`config.mk`:
```
export PLATFORM = ihp-sg13g2
export DESIGN_NAME = gp_trig_regfile
export DESIGN_NICKNAME = d
export VERILOG_FILES = /design/src/rtl/gp_trig_regfile.sv
export SDC_FILE = /design/constraint.sdc
export NUM_CORES = 1
export LEC_CHECK = 0
export ABC_AREA = 1
export ABC_CLOCK_PERIOD_IN_PS = 9500
export BUFFER_PORTS_ARGS = -buffer_cell sg13g2_buf_2
export CELL_PAD_IN_SITES_DETAIL_PLACEMENT = 1
export CELL_PAD_IN_SITES_GLOBAL_PLACEMENT = 1
export CORE_ASPECT_RATIO = 2
export CORE_MARGIN = 18
export CORE_UTILIZATION = 30
export DETAILED_ROUTE_END_ITERATION = 7
export GPL_TIMING_DRIVEN = 0
export HOLD_SLACK_MARGIN = 0.02
export PLACE_DENSITY = 0.58
export SLEW_MARGIN = 20
export SYNTH_ARGS = -nofsm -noshare
export SYNTH_HDL_FRONTEND = slang
export SYNTH_SLANG_ARGS = --single-unit
```
`constraint.sdc`:
```
create_clock -name i_clk -period 9.5 [get_ports i_clk]
set_clock_uncertainty 0.1 [all_clocks]
set_input_delay 0.475 -clock i_clk [delete_from_list [all_inputs] [get_ports i_clk]]
set_output_delay 0.475 -clock i_clk [all_outputs]
set_load 0.01 [all_outputs]
```
`src/rtl/gp_trig_regfile.sv`:
```
// Trigger-config register file: bus-written staging copies, atomically committed active copies.
// Optional per-byte write strobes are enabled by defining GP_TRIG_REGFILE_WSTRB_EN.
module gp_trig_regfile #(
  parameter int DATA_WIDTH       = 32,
  parameter int TRANS_ADDR_WIDTH = 8,
  parameter int NUM_TRIG         = 8
) (
  input  logic                           i_clk,
  input  logic                           i_rst,
  input  logic                           slv_o_valid,
  input  logic                           slv_o_rd0_wr1,
  input  logic [DATA_WIDTH-1:0]          slv_o_wr_data,
`ifdef GP_TRIG_REGFILE_WSTRB_EN
  input  logic [DATA_WIDTH/8-1:0]        slv_o_wr_strb,
`endif
  input  logic [TRANS_ADDR_WIDTH-1:0]    trans_addr,
  input  logic                           reg_en,
  output logic                           slv_i_ready,
  output logic [DATA_WIDTH-1:0]          slv_i_rd_data,
  output logic                           slv_i_rd_valid,
  input  logic                           reg_rd_en,
  output logic [NUM_TRIG*DATA_WIDTH-1:0] rd_trig_config,
  output logic                           reg_rd_valid,
  output logic                           commit_done
);

  localparam int NB    = DATA_WIDTH / 8;
  localparam int IDX_W = (NUM_TRIG > 1) ? $clog2(NUM_TRIG) : 1;
  localparam logic [TRANS_ADDR_WIDTH-1:0] STAGE_END = TRANS_ADDR_WIDTH'(NUM_TRIG);
  localparam logic [TRANS_ADDR_WIDTH-1:0] CTRL_ADDR = TRANS_ADDR_WIDTH'(NUM_TRIG);
  localparam logic [TRANS_ADDR_WIDTH-1:0] STAT_ADDR = TRANS_ADDR_WIDTH'(NUM_TRIG + 1);

  typedef enum logic {ST_IDLE, ST_RESP} bus_state_e;

  logic [DATA_WIDTH-1:0] staging_q [NUM_TRIG];
  logic [DATA_WIDTH-1:0] staging_d [NUM_TRIG];
  logic [DATA_WIDTH-1:0] active_q  [NUM_TRIG];

  logic lock_q, lock_d;
  logic pending_q, pending_d;
  logic wr_err_q, wr_err_d;
  logic commit_done_q, reg_rd_valid_q;

  bus_state_e            state_q;
  logic                  ready_q, rd_valid_q;
  logic [DATA_WIDTH-1:0] rd_data_q;
  logic [DATA_WIDTH-1:0] rd_mux;

  logic [NB-1:0]         wr_strb;
  logic [DATA_WIDTH-1:0] wr_mask;
  logic                  accept, wr_acc, rd_acc, wr_any, commit_fire;
  logic                  addr_stage, addr_ctrl, addr_stat;
  logic [IDX_W-1:0]      idx;

`ifdef GP_TRIG_REGFILE_WSTRB_EN
  assign wr_strb = slv_o_wr_strb;
`else
  assign wr_strb = '1;
`endif

  always_comb begin
    wr_mask = '0;
    for (int b = 0; b < NB; b++) begin
      wr_mask[b*8 +: 8] = {8{wr_strb[b]}};
    end
  end

  assign accept      = reg_en & slv_o_valid & ready_q;
  assign wr_acc      = accept & slv_o_rd0_wr1;
  assign rd_acc      = accept & ~slv_o_rd0_wr1;
  assign wr_any      = |wr_strb;
  assign addr_stage  = (trans_addr < STAGE_END);
  assign addr_ctrl   = (trans_addr == CTRL_ADDR);
  assign addr_stat   = (trans_addr == STAT_ADDR);
  assign idx         = trans_addr[IDX_W-1:0];
  // Commit waits for a cycle where the trigger FSM is not sampling the active copies.
  assign commit_fire = pending_q & ~reg_rd_en;

  // NOTE: every always_comb output gets a default first so no latch is inferred.
  always_comb begin
    staging_d = staging_q;
    lock_d    = lock_q;
    pending_d = pending_q;
    wr_err_d  = wr_err_q;
    if (commit_fire) pending_d = 1'b0;
    if (wr_acc && wr_any) begin
      if (addr_stage) begin
        if (lock_q) wr_err_d = 1'b1;
        else staging_d[idx] = (staging_q[idx] & ~wr_mask) | (slv_o_wr_data & wr_mask);
      end else if (addr_ctrl) begin
        if (wr_strb[0]) begin
          lock_d = slv_o_wr_data[0];
          if (slv_o_wr_data[1]) pending_d = 1'b1;
          if (slv_o_wr_data[2]) wr_err_d  = 1'b0;
        end
      end else if (!addr_stat) begin
        wr_err_d = 1'b1;
      end
    end
  end

  always_comb begin
    rd_mux = '0;
    if (addr_stage)     rd_mux = staging_q[idx];
    else if (addr_ctrl) rd_mux = {{(DATA_WIDTH-1){1'b0}}, lock_q};
    else if (addr_stat) rd_mux = {{(DATA_WIDTH-2){1'b0}}, wr_err_q, pending_q};
  end

  // NOTE: the register arrays are reset explicitly; a reset must discard staged and active state.
  always_ff @(posedge i_clk or posedge i_rst) begin
    if (i_rst) begin
      for (int k = 0; k < NUM_TRIG; k++) begin
        staging_q[k] <= '0;
        active_q[k]  <= '0;
      end
      lock_q         <= 1'b0;
      pending_q      <= 1'b0;
      wr_err_q       <= 1'b0;
      commit_done_q  <= 1'b0;
      reg_rd_valid_q <= 1'b0;
    end else begin
      // NOTE: non-blocking assignments let active load the pre-edge staging values.
      staging_q      <= staging_d;
      lock_q         <= lock_d;
      pending_q      <= pending_d;
      wr_err_q       <= wr_err_d;
      commit_done_q  <= commit_fire;
      reg_rd_valid_q <= reg_rd_en;
      if (commit_fire) begin
        for (int k = 0; k < NUM_TRIG; k++) active_q[k] <= staging_q[k];
      end
    end
  end

  always_ff @(posedge i_clk or posedge i_rst) begin
    if (i_rst) begin
      state_q    <= ST_IDLE;
      ready_q    <= 1'b1;
      rd_valid_q <= 1'b0;
      rd_data_q  <= '0;
    end else begin
      case (state_q)
        ST_IDLE: begin
          if (rd_acc) begin
            state_q    <= ST_RESP;
            ready_q    <= 1'b0;
            rd_valid_q <= 1'b1;
            rd_data_q  <= rd_mux;
          end
        end
        ST_RESP: begin
          state_q    <= ST_IDLE;
          ready_q    <= 1'b1;
          rd_valid_q <= 1'b0;
        end
      endcase
    end
  end

  for (genvar k = 0; k < NUM_TRIG; k++) begin : g_flat
    assign rd_trig_config[k*DATA_WIDTH +: DATA_WIDTH] = active_q[k];
  end

  assign slv_i_ready    = ready_q;
  assign slv_i_rd_valid = rd_valid_q;
  assign slv_i_rd_data  = rd_data_q;
  assign reg_rd_valid   = reg_rd_valid_q;
  assign commit_done    = commit_done_q;

endmodule

```
# --- Word level (Yosys, flattened, before mapping) ---
# Cells that the tools add are included.
classes:
  n_reduce_logical: 5
  n_lt_le_gt_ge: 3
  mux: 25
  bitwise_logic: 11
  n_eq_ne: 6
ops:
  columns: ["op", "n"]
  rows:
  - ["bitwise mux 256 bit", 1]
  - ["2-to-1 mux 32 bit", 4]
  - ["binary-select mux 32 bit (select 3 bit)", 1]
  - ["demux 32 bit (select 3 bit)", 1]
  - ["== test 8 x 4 -> 1 bit, second input constant", 2]
  - ["2-to-1 mux 1 bit", 13]
  - ["< comparator 8 x 4 -> 1 bit, second input constant", 1]
  - ["inequality test 3 bit, second input constant", 2]
  - ["case mux 1 bit (2 select lines)", 3]
  - ["AND reduction 3 bit", 2]
  - ["AND 1 bit", 5]
  - ["NOT 1 bit", 5]
  - [">= comparator 4 bit, second input constant", 1]
  - ["< comparator 4 x 1 -> 1 bit, second input constant", 1]
  - ["2-to-1 mux 2 bit", 2]
  - ["inequality test 2 bit, second input constant", 2]
  - ["NOT 3 -> 4 bit", 1]
  - ["AND reduction 4 bit", 1]
  - ["AND reduction 2 bit", 1]
  - ["logical AND 1 bit", 1]
totals:
  wordCells: 75
  output_inout_bits: 292
  reg_bits: 552
  in_bits: 46

# --- Depth between registers and ports, before layout ---
# Gate-level depths: netlist (run 1).
depth:
  word_depth: 7
  depth_mapped: 12
  mapped_depth_nobuf: 9

# --- Worst setup path before layout (run 1) ---
# No wires, ideal clock.
synth_path:
  path_type: "input to register"
  start: "input trans_addr[7]"
  end: "register staging_q[160] (netlist bit)"
  cell_stages: 12
  n_path_buf: 4
  arrival_ns: 1.313
  setup_time_ns: 0.118
  setup_slack_ns: 7.969
  required_time_ns: 9.282
  path_cell_list: "nor2_2 > nand3b_1 > buf_2 > nor2_2 > nand2_2 > nor2_2 > buf_8 > nand2_2 > buf_8 > buf_16 > nand2_2 > nand2_2"
synth_via:
  elab_chain_cells: 2
synth_rtl:
  columns: ["item", "line_no", "rtl"]
  rows:
  - ["start: declaration", "16", "input logic [TRANS_ADDR_WIDTH-1:0] trans_addr,"]
  - ["< comparator 8 x 4 -> 1 bit", "72", "assign addr_stage = (trans_addr < STAGE_END);"]
  - ["AND reduction 3 bit (no source line)", null, null]
  - ["end signal: assignment", "123", "staging_q <= staging_d;"]
  - ["end: declaration", "35", "logic [DATA_WIDTH-1:0] staging_q [NUM_TRIG];"]
# Every way passes these cells.
# A chain may end at the register's enable or synchronous reset.

# --- Worst setup path in the final report (run 1) ---
layout_path:
  start: "input slv_o_valid"
  end: "register staging_q[98] (netlist bit)"
layout_via:
  elab_chain_cells: 4
layout_rtl:
  columns: ["item", "line_no", "rtl"]
  rows:
  - ["start: declaration", "10", "input logic slv_o_valid,"]
  - ["AND 1 bit (2 in series)", "68", "assign accept = reg_en & slv_o_valid & ready_q;"]
  - ["AND 1 bit", "69", "assign wr_acc = accept & slv_o_rd0_wr1;"]
  - ["AND reduction 3 bit (no source line)", null, null]
# Every way passes these cells.

==> metrics.md, run 1 <==
| Metric | Value |
|---|---|
| Outcome | complete, but fails checks |
| Violated checks | fanout limit |
| Area enclosed by the die boundary | 185200 sq um |
| Sum of negative setup slack | 0 ns |
| Ordered cell list for the critical path | buf_2 -> inv_4 -> nor4_2 -> nand2_2 -> nor2_2 -> buf_8 -> buf_1 -> buf_16 -> buf_1 -> buf_16 -> buf_1 -> nand3_1 -> nand2_2 |
| Classification of the worst setup path | primary input to flip-flop |
| Critical-path maximum fanout | 8 |
| # placed instances | 2939 |
| Combinational power share | between 2 and 3% |
| Total I/O pin count | between 300 and 400 |
| CTS max path bufs | 3 |
| Setup bufs post-CTS | 0 |
| Top post-synthesis cells by count | 552 x sg13g2_dfrbpq_1, 367 x sg13g2_nand2_2, 282 x sg13g2_nand3_1 |
| Total gr overflow | 0 |
| Via-per-instance ratio | a little under 7 |
| Drt pass-1 iters | 5 |
| Most common cell in the synthesized netlist | sg13g2_dfrbpq_1 |
| Root Buffer | sg13g2_buf_16 |
| TritonCTS clock tree | done |
| Startpoint type of the worst setup path | primary input |
| Proportion of synthesized chip area in sequential cells | between 50% and 60% |
| Residual antenna-violating net count after detailed routing | 0 |
| Endpoint class of the critical path | flip-flop |
| Cell type contributing the most total cell area after synthesis | sg13g2_dfrbpq_1 |
| Final HPWL DP | ~130000 um |
| Cell types with the largest area share after synthesis | sg13g2_dfrbpq_1 59%, sg13g2_nand2_2 8.7%, sg13g2_mux2_1 6.7% |
| Via count of the first global-routing pass | approximately 22000 |
| Synthesized flop and latch total | 552 |
| Maximum level of the CTS H-tree | 4 |
| Clock slew seen by the registers of the worst setup and hold paths | about 0.030 ns |
| Dominant register cell in the synthesized netlist | sg13g2_dfrbpq_1 |
| Largest vdd supply drop | roughly 3300 uV |
| Final period util | approximately 31% |
| Number of max-cap violations | 0 |
| RSZ-0062 raised after global routing | false |
| Synthesized net count | 2426 |
| Number of standard cells in the layout, taps in and fillers out | roughly 3000 |
| Synth top area share | roughly three fifths |
| Worst hold-check slack | approximately 0.17 ns |
| First-pass GRT wire length | approximately 220000 um |
| Actual slew at the worst max-slew pin | roughly 0.66 ns |
| Hold Violations, Final | 0 |
| Mean cell area of the mapped netlist | just under 20 sq um |
| Number of standard cells after synthesis | 2380 |
| Post-layout utilization of the core | 36.13% |
| Total leakage power | 6235 nW |
| Min-delay worst type | flip-flop to flip-flop |
| Synthesis-to-layout area growth | 19.56% |
| Switching share of total power | roughly 16% |
| Pins over their fanout limit | 2 |
| Number of DRC markers after the initial detailed-route iteration | roughly 1200 |
| Cell Int Power | roughly 4.7 mW |
| Die Span Y | between 500 and 600 um |
| Portion of total power attributed to sequential cells | a little under three fifths |
| Share of cells above drive strength 1 | about 30% |
| Final setup fails | 0 |
| Total clock buffers created by CTS | between 80 and 90 |
| Port Buf Inserts | approximately 300 |
| Weighted congestion reported at the end of routability-driven placement | between 0.5 and 0.6 |
| Fill cell instance count of the final layout | between 10000 and 15000 |
| Worst-case headroom to the max-slew limit | ~74% |
| Slowest cell on the critical path | sg13g2_buf_1 |
| Clock share of power | approximately two fifths |
| Hold-critical path depth | 1 |
| Critical Path Max Stage Delay | ~0.5 ns |
| Smallest setup slack after layout | between 6 and 7 ns |
| Drc violations | 0 |
| Worst EP arrival | between 3 and 4 ns |
| Worst path required time | just under 10 ns |
| Largest net degree at the start of global routing | 17 |
| Clock insertion delay at the later pin of the skew report | 0.35 ns |
| Routed wire length | approximately 160000 um |
| Total via count after detailed routing | around 21000 |
| Worst setup timing slack at the placement stage | between 6 and 7 ns |
| Total global routing track utilization | 11.22% |
| Row count | around 150 |
| TritonCTS sink count | between 500 and 600 |
| Yosys Warn Count | 1 |
| Tap cells | 0 |
| Summed instance area of the synthesized netlist | 46190 sq um |
| Number of cells on the worst reg-to-reg path | 11 |
| Period minus WS final | 2.964 ns |
| Maximum clock frequency | between 300 and 400 MHz |
| Cell repeated most along the worst path | sg13g2_buf_1 |
| Final-report max-slew violation count | 0 |
| Post-layout nets | roughly 3000 |
| Number of antenna violations at the first check in global routing | 4 |
| Average wire per standard cell | ~53 um |
| Count of unique library cells instantiated by Yosys | 25 |
| Power density cells | roughly 100 nW/um^2 |
| Die Width | 313.4 um |
| Core region area | ~150000 sq um |
| Reported net switching power | 901.3 uW |
| Initial core utilization | 30.22% |
-- cell usage in the layout (no fill, tap or decap), types with 6 or more instances in the layout --
master	n
sg13g2_a21oi_1	171
sg13g2_a22oi_1	32
sg13g2_buf_1	342
sg13g2_buf_16	125
sg13g2_buf_2	359
sg13g2_buf_4	11
sg13g2_buf_8	22
sg13g2_dfrbpq_1	552
sg13g2_inv_1	130
sg13g2_mux2_1	170
sg13g2_nand2_1	185
sg13g2_nand2_2	367
sg13g2_nand3_1	282
sg13g2_nor2_1	109
sg13g2_nor2_2	11
sg13g2_nor3_1	6
sg13g2_o21ai_1	139
-- power by group through the flow --
stage / clock (mW) / sequential, mW / combinational (mW)
6_report: 2.26 / 3.14 / 0.159
5_1_grt: 2.35 / 3.14 / 0.170
4_1_cts: 2.26 / 3.14 / 0.159
3_5_place_dp: 0 / 3.17 / 0.158
3_3_place_gp: 0 / 3.24 / 0.133
2_1_floorplan: 0 / 3.21 / 0.0677
-- logic make-up (layout without fill, tap and decap cells) --
family / count (synthesis) / count (layout) / share of synthesized area, %
and+or+nand+nor: 975 / 975 / 19.56
DFF: 552 / 552 / 58.55
AOI/OAI and AO/OA: 342 / 342 / 6.841
muxes: 170 / 170 / 6.679
other: 0 / 2 / 0
buffers and inverters: 341 / 998 / 8.368
-- per-stage QoR --
step	instance area, sq um	total power [mW]
after floorplan	46190	3.276
after global placement	48930	3.368
after detailed placement	50790	3.327
after CTS	55210	5.558
after global routing	55210	5.657
final	55220	5.560
-- layer usage --
metal	global-route usage, %	wire length [um]	vias to the layer above
Metal1	-	-	9660
Metal2	28.43	86080	10400
Metal3	16.66	67880	569
Metal4	0.9528	7984	2
Metal5	0	6	-
-- what timing repair did --
item	in CTS	in global routing
endpoints found under the setup margin	0	0
gates resized for setup	0	0
hold endpoints to repair	1	0
hold buffers	1	0
-- final timing paths --
check	start	end	slack, ns
setup / recovery	slv_o_valid	staging_q[98]	6.54
hold / removal	state_q	slv_i_ready	0.17
setup reg to reg	slv_i_ready	staging_q[98]	6.56
hold reg to reg	state_q	slv_i_ready	0.17
max in group asynchronous	i_rst	rd_trig_config[75]	7.51
min in group asynchronous	i_rst	rd_trig_config[202]	0.74
-- layout make-up --
class | instances | area, sq um | area share (%)
Buffer | 203 | 3083 | 5.583
Timing Repair Buffer | 560 | 4621 | 8.369
Multi-Input combinational cell | 1487 | 15280 | 27.67
Inverter | 138 | 783.8 | 1.419
Clock buffer | 97 | 4400 | 7.968
Antenna cell | 2 | 10.89 | 0.01971
Sequential cell | 552 | 27040 | 48.97
-- critical path, delay by kind of cell --
| family | cells | cell delay [ns] |
|---|---|---|
| buf+inv | 8 | 1.71 |
| simple gates | 5 | 0.87 |
No activity file was read; power rests on OpenSTA's default activity.
==> run 2, diff against run 1 <==
Settings changed: ABC_AREA 1 to 0, ABC_CLOCK_PERIOD_IN_PS 9500 to 2700, PLACE_DENSITY 0.58 to 0.56.
Clock period 9.5 ns to 2.7 ns, I/O delays scaled along.
==> run 2 against run 1 <==
Against the previous run: the flow still finishes with violations (fanout limit); non-clock buffer count down 113; clock power rose to 3.5 times the previous value; worst hold slack got worse by 0.019 ns; critical path type unchanged; largest power group unchanged.
==> metrics.md, run 2 <==
| Metric | Value |
|---|---|
| Clock share of power | 40.2% |
| Initial core utilization | between 30 and 40% |
| Total via count after detailed routing | 14190 |
| Root Buffer | sg13g2_buf_16 |
| Proportion of synthesized chip area in sequential cells | between 60% and 70% |
| Row count | about 140 |
| Switching share of total power | ~15% |
| Setup bufs post-CTS | 0 |
| Area of all placed cells without fillers | 50890 sq um |
| Hold Violations, Final | 0 |
| Total global routing track utilization | 9.465% |
| Mean cell area of the mapped netlist | roughly 30 sq um |
| Number of max-cap violations | 0 |
| Core region area | between 100000 and 150000 sq um |
| CTS max path bufs | 3 |
| First-pass GRT wire length | ~170000 um |
| Critical-path maximum fanout | 8 |
| Combinational power share | around 2.7% |
| Top post-synthesis cells by count | 552 x sg13g2_dfrbpq_1, 515 x sg13g2_mux2_1, 72 x sg13g2_buf_1 |
| Number of antenna violations at the first check in global routing | 1 |
| Clock insertion delay at the later pin of the skew report | roughly 0.36 ns |
| RSZ-0062 raised after global routing | false |
| TritonCTS sink count | approximately 550 |
| Power density cells | a little under 400 nW/um^2 |
| Leading cell types in the layout, fill and taps excluded | 552 x sg13g2_dfrbpq_1, 515 x sg13g2_mux2_1, 324 x sg13g2_buf_2, 252 x sg13g2_buf_1, 100 x sg13g2_buf_16 |
| Cell Int Power | roughly 17 mW |
| Largest net degree at the start of global routing | 17 |
| Portion of total power attributed to sequential cells | between 50% and 60% |
| Total leakage power | 5728 nW |
| Worst-case headroom to the max-slew limit | roughly three quarters |
| Cell repeated most along the worst path | sg13g2_buf_1 |
| Post-cts gate resize count | 0 |
| Min-delay worst type | primary input to flip-flop |
| Number of standard cells after synthesis | 1434 |
| Startpoint type of the worst setup path | primary input |
| Worst path bufs/invs | 9 |
| Synth top area share | about 65% |
| Die Width | around 300 um |
| Weighted congestion reported at the end of routability-driven placement | approximately 0.52 |
| Classification of the worst setup path | primary input to flip-flop |
| Worst EP arrival | roughly 2.3 ns |
| Via count of the first global-routing pass | 15850 |
| Area enclosed by the die boundary | around 170000 sq um |
| Residual antenna-violating net count after detailed routing | 0 |
| Average wire per standard cell | ~60 um |
| Busiest grt layer | Metal2 |
| Final-report max-slew violation count | 0 |
| Total gr overflow | 0 |
| Largest vdd supply drop | between 5000 and 6000 uV |
| Via-per-instance ratio | just under 7 |
| Sum of negative setup slack | 0 ns |
| Cell types with the largest area share after synthesis | sg13g2_dfrbpq_1 65%, sg13g2_mux2_1 22%, sg13g2_mux4_1 5.8% |
| Dominant register cell in the synthesized netlist | sg13g2_dfrbpq_1 |
| Actual slew at the worst max-slew pin | 0.6124 ns |
| Post-layout nets | 2086 |
| Tap cells | 0 |
| Reported net switching power | roughly 3.0 mW |
| Violated checks | fanout limit |
| Pins over their fanout limit | 1 |
| Share of cells above drive strength 1 | a little under a quarter |
| Synthesized flop and latch total | approximately 550 |
| Period minus WS final | about 2.2 ns |
| Outcome | complete, but fails checks |
| Drc violations | 0 |
| Clock slew seen by the registers of the worst setup and hold paths | 0.02 ns |
| Drt pass-1 iters | 4 |
| Global routing Metal3 resource utilization | 15.21% |
| Summed instance area of the synthesized netlist | about 42000 sq um |
| Total design power | roughly 20 mW |
| Maximum clock frequency | 461.5 MHz |
| Port Buf Inserts | just over 300 |
| Total I/O pin count | about 340 |
| Worst path required time | 2.82 ns |
| Metal2 track demand over resource in global routing | between 20% and 30% |
| Ordered cell list for the critical path | dlygate4sd3_1 -> buf_2 -> nand2b_1 -> buf_1 -> inv_1 -> buf_1 -> buf_2 -> buf_1 -> buf_2 -> buf_1 -> mux2_1 |
| Maximum level of the CTS H-tree | 4 |
| Most common cell in the synthesized netlist | sg13g2_dfrbpq_1 |
| DP Area | approximately 46000 sq um |
| Endpoint class of the critical path | flip-flop |
| Final HPWL DP | around 96000 um |
| TritonCTS clock tree | done |
| Metal4 layer usage reported by global route | less than 1% |
| Critical Path Max Stage Delay | approximately 0.40 ns |
| Final period util | roughly four fifths |
| Total clock buffers created by CTS | 86 |
| Die Span Y | approximately 560 um |
| Number of DRC markers after the initial detailed-route iteration | approximately 670 |
| Slowest cell on the critical path | sg13g2_buf_1 |
| Synthesized net count | 1480 |
| Count of unique library cells instantiated by Yosys | 29 |
| Routed wire length | 123200 um |
| CP delay by family, top | buffers and inverters |
| Cell type contributing the most total cell area after synthesis | sg13g2_dfrbpq_1 |
| Diodes inserted | 0 |
| Most frequent standard cell in the layout excluding fill and tap cells | sg13g2_dfrbpq_1 |
| Yosys Warn Count | 1 |
| Synthesis-to-layout area growth | 21.62% |
| Final setup fails | 0 |
==> run 2: worst register-to-register path, stage delays in order, from the launching register on <==
cell and delay [ns]:
sg13g2_dfrbpq_1 0.20, sg13g2_nand2b_1 0.12, sg13g2_buf_1 0.13, sg13g2_inv_1 0.04
sg13g2_buf_1 0.12, sg13g2_buf_2 0.11, sg13g2_buf_1 0.26, sg13g2_buf_2 0.24
sg13g2_buf_1 0.40, sg13g2_mux2_1 0.25
==> run 2: kinds of logic after synthesis <==
kind of cell | count (synthesis) | share of synthesized area, %
buf+inv | 140 | 3.655
compound gates | 64 | 1.405
flops | 552 | 64.62
mux | 579 | 28.16
simple gates | 99 | 2.164
==> run 2: layout make-up <==
| class | instances | area [sq um] |
|---|---|---|
| inverter | 8 | 58.06 |
| sequential | 552 | 27040 |
| multi-input combinational | 742 | 13280 |
| clock buffer | 97 | 4400 |
| timing repair buffer | 518 | 4634 |
| fill | 8742 | 87560 |
| buffer | 132 | 1484 |
==> run 2: worst paths after layout <==
| path | startpoint | to | slack (ns) | cells past startpoint |
|---|---|---|---|---|
| max reg2reg | pending_q | rd_trig_config[77] | 0.60 | 9 |
| max in group asynchronous | i_rst | rd_trig_config[70] | 0.85 | 8 |
| min in group asynchronous | i_rst | staging_q[78] | 0.63 | 5 |
| min reg2reg | slv_i_rd_data[23] | slv_i_rd_data[23] | 0.18 | 2 |
| min | trans_addr[5] | slv_i_rd_data[0] | 0.15 | 6 |
| max | reg_rd_en | rd_trig_config[77] | 0.53 | 11 |
==> run 2: metrics by stage <==
| stage | utilization (%) | worst slack, ns | cells | hold slack (ns) |
|---|---|---|---|---|
| 5_1_grt | 36.76 | 0.3647 | 2049 | 0.04080 |
| 3_5_place_dp | 33.16 | 0.1307 | 1916 | 0.1761 |
| 2_1_floorplan | - | 1.048 | 1434 | 0.06723 |
| 3_3_place_gp | 32.21 | -0.06096 | 1736 | 0.1729 |
| 4_1_cts | 36.76 | 0.5038 | 2049 | 0.06977 |
| 6_report | 36.76 | 0.5331 | 2049 | 0.1481 |
==> run 2: layer usage <==
metal	up-vias	routed length, um
Metal1	6930	-
Metal2	7108	64310
Metal3	147	55920
Metal4	4	2982
Metal5	-	8
==> run 2: repair_timing <==
item,4_1_cts,5_1_grt
endpoints found under the setup margin,0,0
endpoints found under the hold margin,236,0
hold buffers,36,0
==> run 2: power by group through the flow <==
stage	sequential (mW)	clock (mW)	combinational, mW
global placement	11.3	0	0.439
finish	11.2	7.87	0.538
CTS	11.2	7.92	0.549
detailed placement	11.3	0	0.513
global route	11.2	8.23	0.582
floorplan	11.3	0	0.300
==> run 3, diff against run 2 <==
Settings changed: ABC_CLOCK_PERIOD_IN_PS 2700 to 2000, PLACE_DENSITY 0.56 to 0.54.
Clock period 2.7 ns to 2 ns, I/O delays scaled along.
==> run 3 against run 2 <==
Against the previous run: the flow still finishes with violations (fanout limit); first-iteration DRC count rose by 12%; register-to-register slack worse by 0.49 ns; via count is 1.4% higher; global-route usage down 0.090 points; combinational power increased by 36%; sequential power up 35%; sequential share of layout area down 0.064 points; core utilization about the same; critical endpoint is now slv_i_rd_data[15]; largest cell class unchanged.
==> metrics.md, run 3 (synthesis results as in run 2) <==
| Metric | Value |
|---|---|
| Reported net switching power | roughly 4 mW |
| Routed wire length | 122100 um |
| Setup bufs post-CTS | 0 |
| Total leakage power | around 5700 nW |
| Classification of the worst setup path | primary input to flip-flop |
| Post-layout utilization of the core | a little under two fifths |
| Diodes inserted | 0 |
| Synthesis-to-layout area growth | 21.77% |
| Power density cells | roughly 520 nW/um^2 |
| Total via count after detailed routing | roughly 14000 |
| CTS max path bufs | 3 |
| Combinational power share | roughly 2.8% |
| Number of antenna violations at the first check in global routing | 1 |
| Share of cells above drive strength 1 | around a quarter |
| Critical Path Max Stage Delay | about 0.46 ns |
| Outcome | complete, but fails checks |
| Switching share of total power | 15.27% |
| Portion of total power attributed to sequential cells | ~57% |
| Maximum clock frequency | 525.6 MHz |
| TritonCTS clock tree | done |
| Total global routing track utilization | 9.375% |
| Worst EP arrival | 2.01 ns |
| Drt pass-1 iters | 4 |
| Via count of the first global-routing pass | roughly 16000 |
| Startpoint type of the worst setup path | primary input |
| Largest net degree at the start of global routing | 17 |
| Total I/O pin count | about 340 |
| Die Span Y | 564.2 um |
| Row count | around 140 |
| Initial core utilization | about 30% |
| Number of max-cap violations | 0 |
| Fill cell instance count of the final layout | around 8700 |
| Cell Int Power | approximately 22 mW |
| Post-layout nets | around 2100 |
| TritonCTS sink count | around 550 |
| Clock slew seen by the registers of the worst setup and hold paths | about 0.03 ns |
| Area enclosed by the die boundary | approximately 170000 sq um |
| Final HPWL DP | between 90000 and 100000 um |
| Period minus WS final | around 1.9 ns |
| Worst path required time | between 2 and 2.5 ns |
| Maximum level of the CTS H-tree | 4 |
| Largest vdd supply drop | 5562 uV |
| Port Buf Inserts | 302 |
| Drc violations | 0 |
| Total clock buffers created by CTS | 86 |
| Min-delay worst type | primary input to flip-flop |
| Residual antenna-violating net count after detailed routing | 0 |
| Actual slew at the worst max-slew pin | just under 0.6 ns |
| Root Buffer | sg13g2_buf_16 |
| Tap cells | 0 |
| Endpoint class of the critical path | flip-flop |
| Total gr overflow | 0 |
| Final period util | ~95% |
| Worst-case headroom to the max-slew limit | 76.27% |
| Die Width | approximately 300 um |
| Final-report max-slew violation count | 0 |
| RSZ-0062 raised after global routing | false |
| Hold Violations, Final | 0 |
| Slowest cell on the critical path | sg13g2_buf_1 |
| Ordered cell list for the critical path | buf_2 -> buf_4 -> buf_1 -> buf_4 -> buf_1 -> mux4_1 -> nor2b_1 -> a21oi_1 -> o21ai_1 |
| Core region area | between 100000 and 150000 sq um |
| First-pass GRT wire length | ~170000 um |
| Most frequent standard cell in the layout excluding fill and tap cells | sg13g2_dfrbpq_1 |
| Leading cell types in the layout, fill and taps excluded | 552 x sg13g2_dfrbpq_1, 515 x sg13g2_mux2_1, 342 x sg13g2_buf_2, 238 x sg13g2_buf_1, 100 x sg13g2_buf_16 |
| Final setup fails | 0 |
| Average wire per standard cell | approximately 60 um |
| Violated checks | fanout limit |
| Weighted congestion reported at the end of routability-driven placement | around 0.51 |
| Total design power | around 26 mW |
| Clock insertion delay at the later pin of the skew report | around 0.34 ns |
| Via-per-instance ratio | about 7 |
| Pins over their fanout limit | 1 |
| Number of DRC markers after the initial detailed-route iteration | between 700 and 800 |
| Clock share of power | between 40 and 50% |
| Critical-path maximum fanout | 8 |
-- run 3: cell count changes in the layout (fill, tap and decap cells not counted) --
cell | before | now
sg13g2_buf_1 | 252 | 238
sg13g2_buf_2 | 324 | 342
-- run 3: layout make-up --
cell class	instances	area, sq um	area share (%)
buffer	132	1484	2.913
clock buffer	97	4400	8.635
inverter	8	58.06	0.1139
multi-input combinational	742	13280	26.05
sequential	552	27040	53.07
timing repair buffer	522	4696	9.215
-- run 3: timing repair --
action	CTS	global route
gates cloned	0	0
hold endpoints to repair	235	0
hold buffers	36	0
resized for setup	7	11
endpoints found under the setup margin	34	82
-- run 3: path summary, 6_finish.rpt --
check / from / to / slack [ns] / cells past startpoint
setup reg to reg: slv_i_ready / staging_q[183] / 0.11 / 9
hold reg to reg: slv_i_rd_data[31] / slv_i_rd_data[31] / 0.19 / 2
min in group asynchronous: i_rst / staging_q[210] / 0.37 / 4
hold / removal: trans_addr[5] / slv_i_rd_data[1] / 0.12 / 6
max in group asynchronous: i_rst / rd_trig_config[75] / 0.42 / 8
setup / recovery: trans_addr[2] / slv_i_rd_data[15] / 0.1 / 9
-- run 3: per-layer routing --
layer | GRT usage, % | wire [um] | part of all wire (%)
Metal2 | 22.75 | 64330 | 53
Metal5 | 0 | 2 | 0.0016
Metal4 | 0.3025 | 2132 | 1.7
Metal3 | 15.13 | 55660 | 46
-- run 3: stage by stage --
stage	instance area [sq um]	TNS, ns	worst slack [ns]	hold slack [ns]	cells
6_report	50960	0	0.09754	0.1240	2053
5_1_grt	50960	0	0.002548	0.05586	2053
4_1_cts	50940	0	0.01490	0.05203	2053
3_5_place_dp	45940	-11.20	-0.4522	0.1192	1920
3_3_place_gp	44600	-220.53	-0.8802	0.1118	1736
2_1_floorplan	41860	0	0.3827	0.03223	1434
-- run 3: power groups by stage --
stage	sequential, mW	clock, mW	combinational [mW]
final	15.1	10.6	0.731
after global routing	15.1	11.1	0.793
after CTS	15.1	10.7	0.746
after detailed placement	15.2	0	0.697
after global placement	15.3	0	0.600
after floorplan	15.2	0	0.404
-- run 3: critical path, delay by kind of cell --
kind            cells  cell delay, ns
buf+inv             5            1.30
simple gates        1            0.08
mux                 1            0.35
compound gates      2            0.16
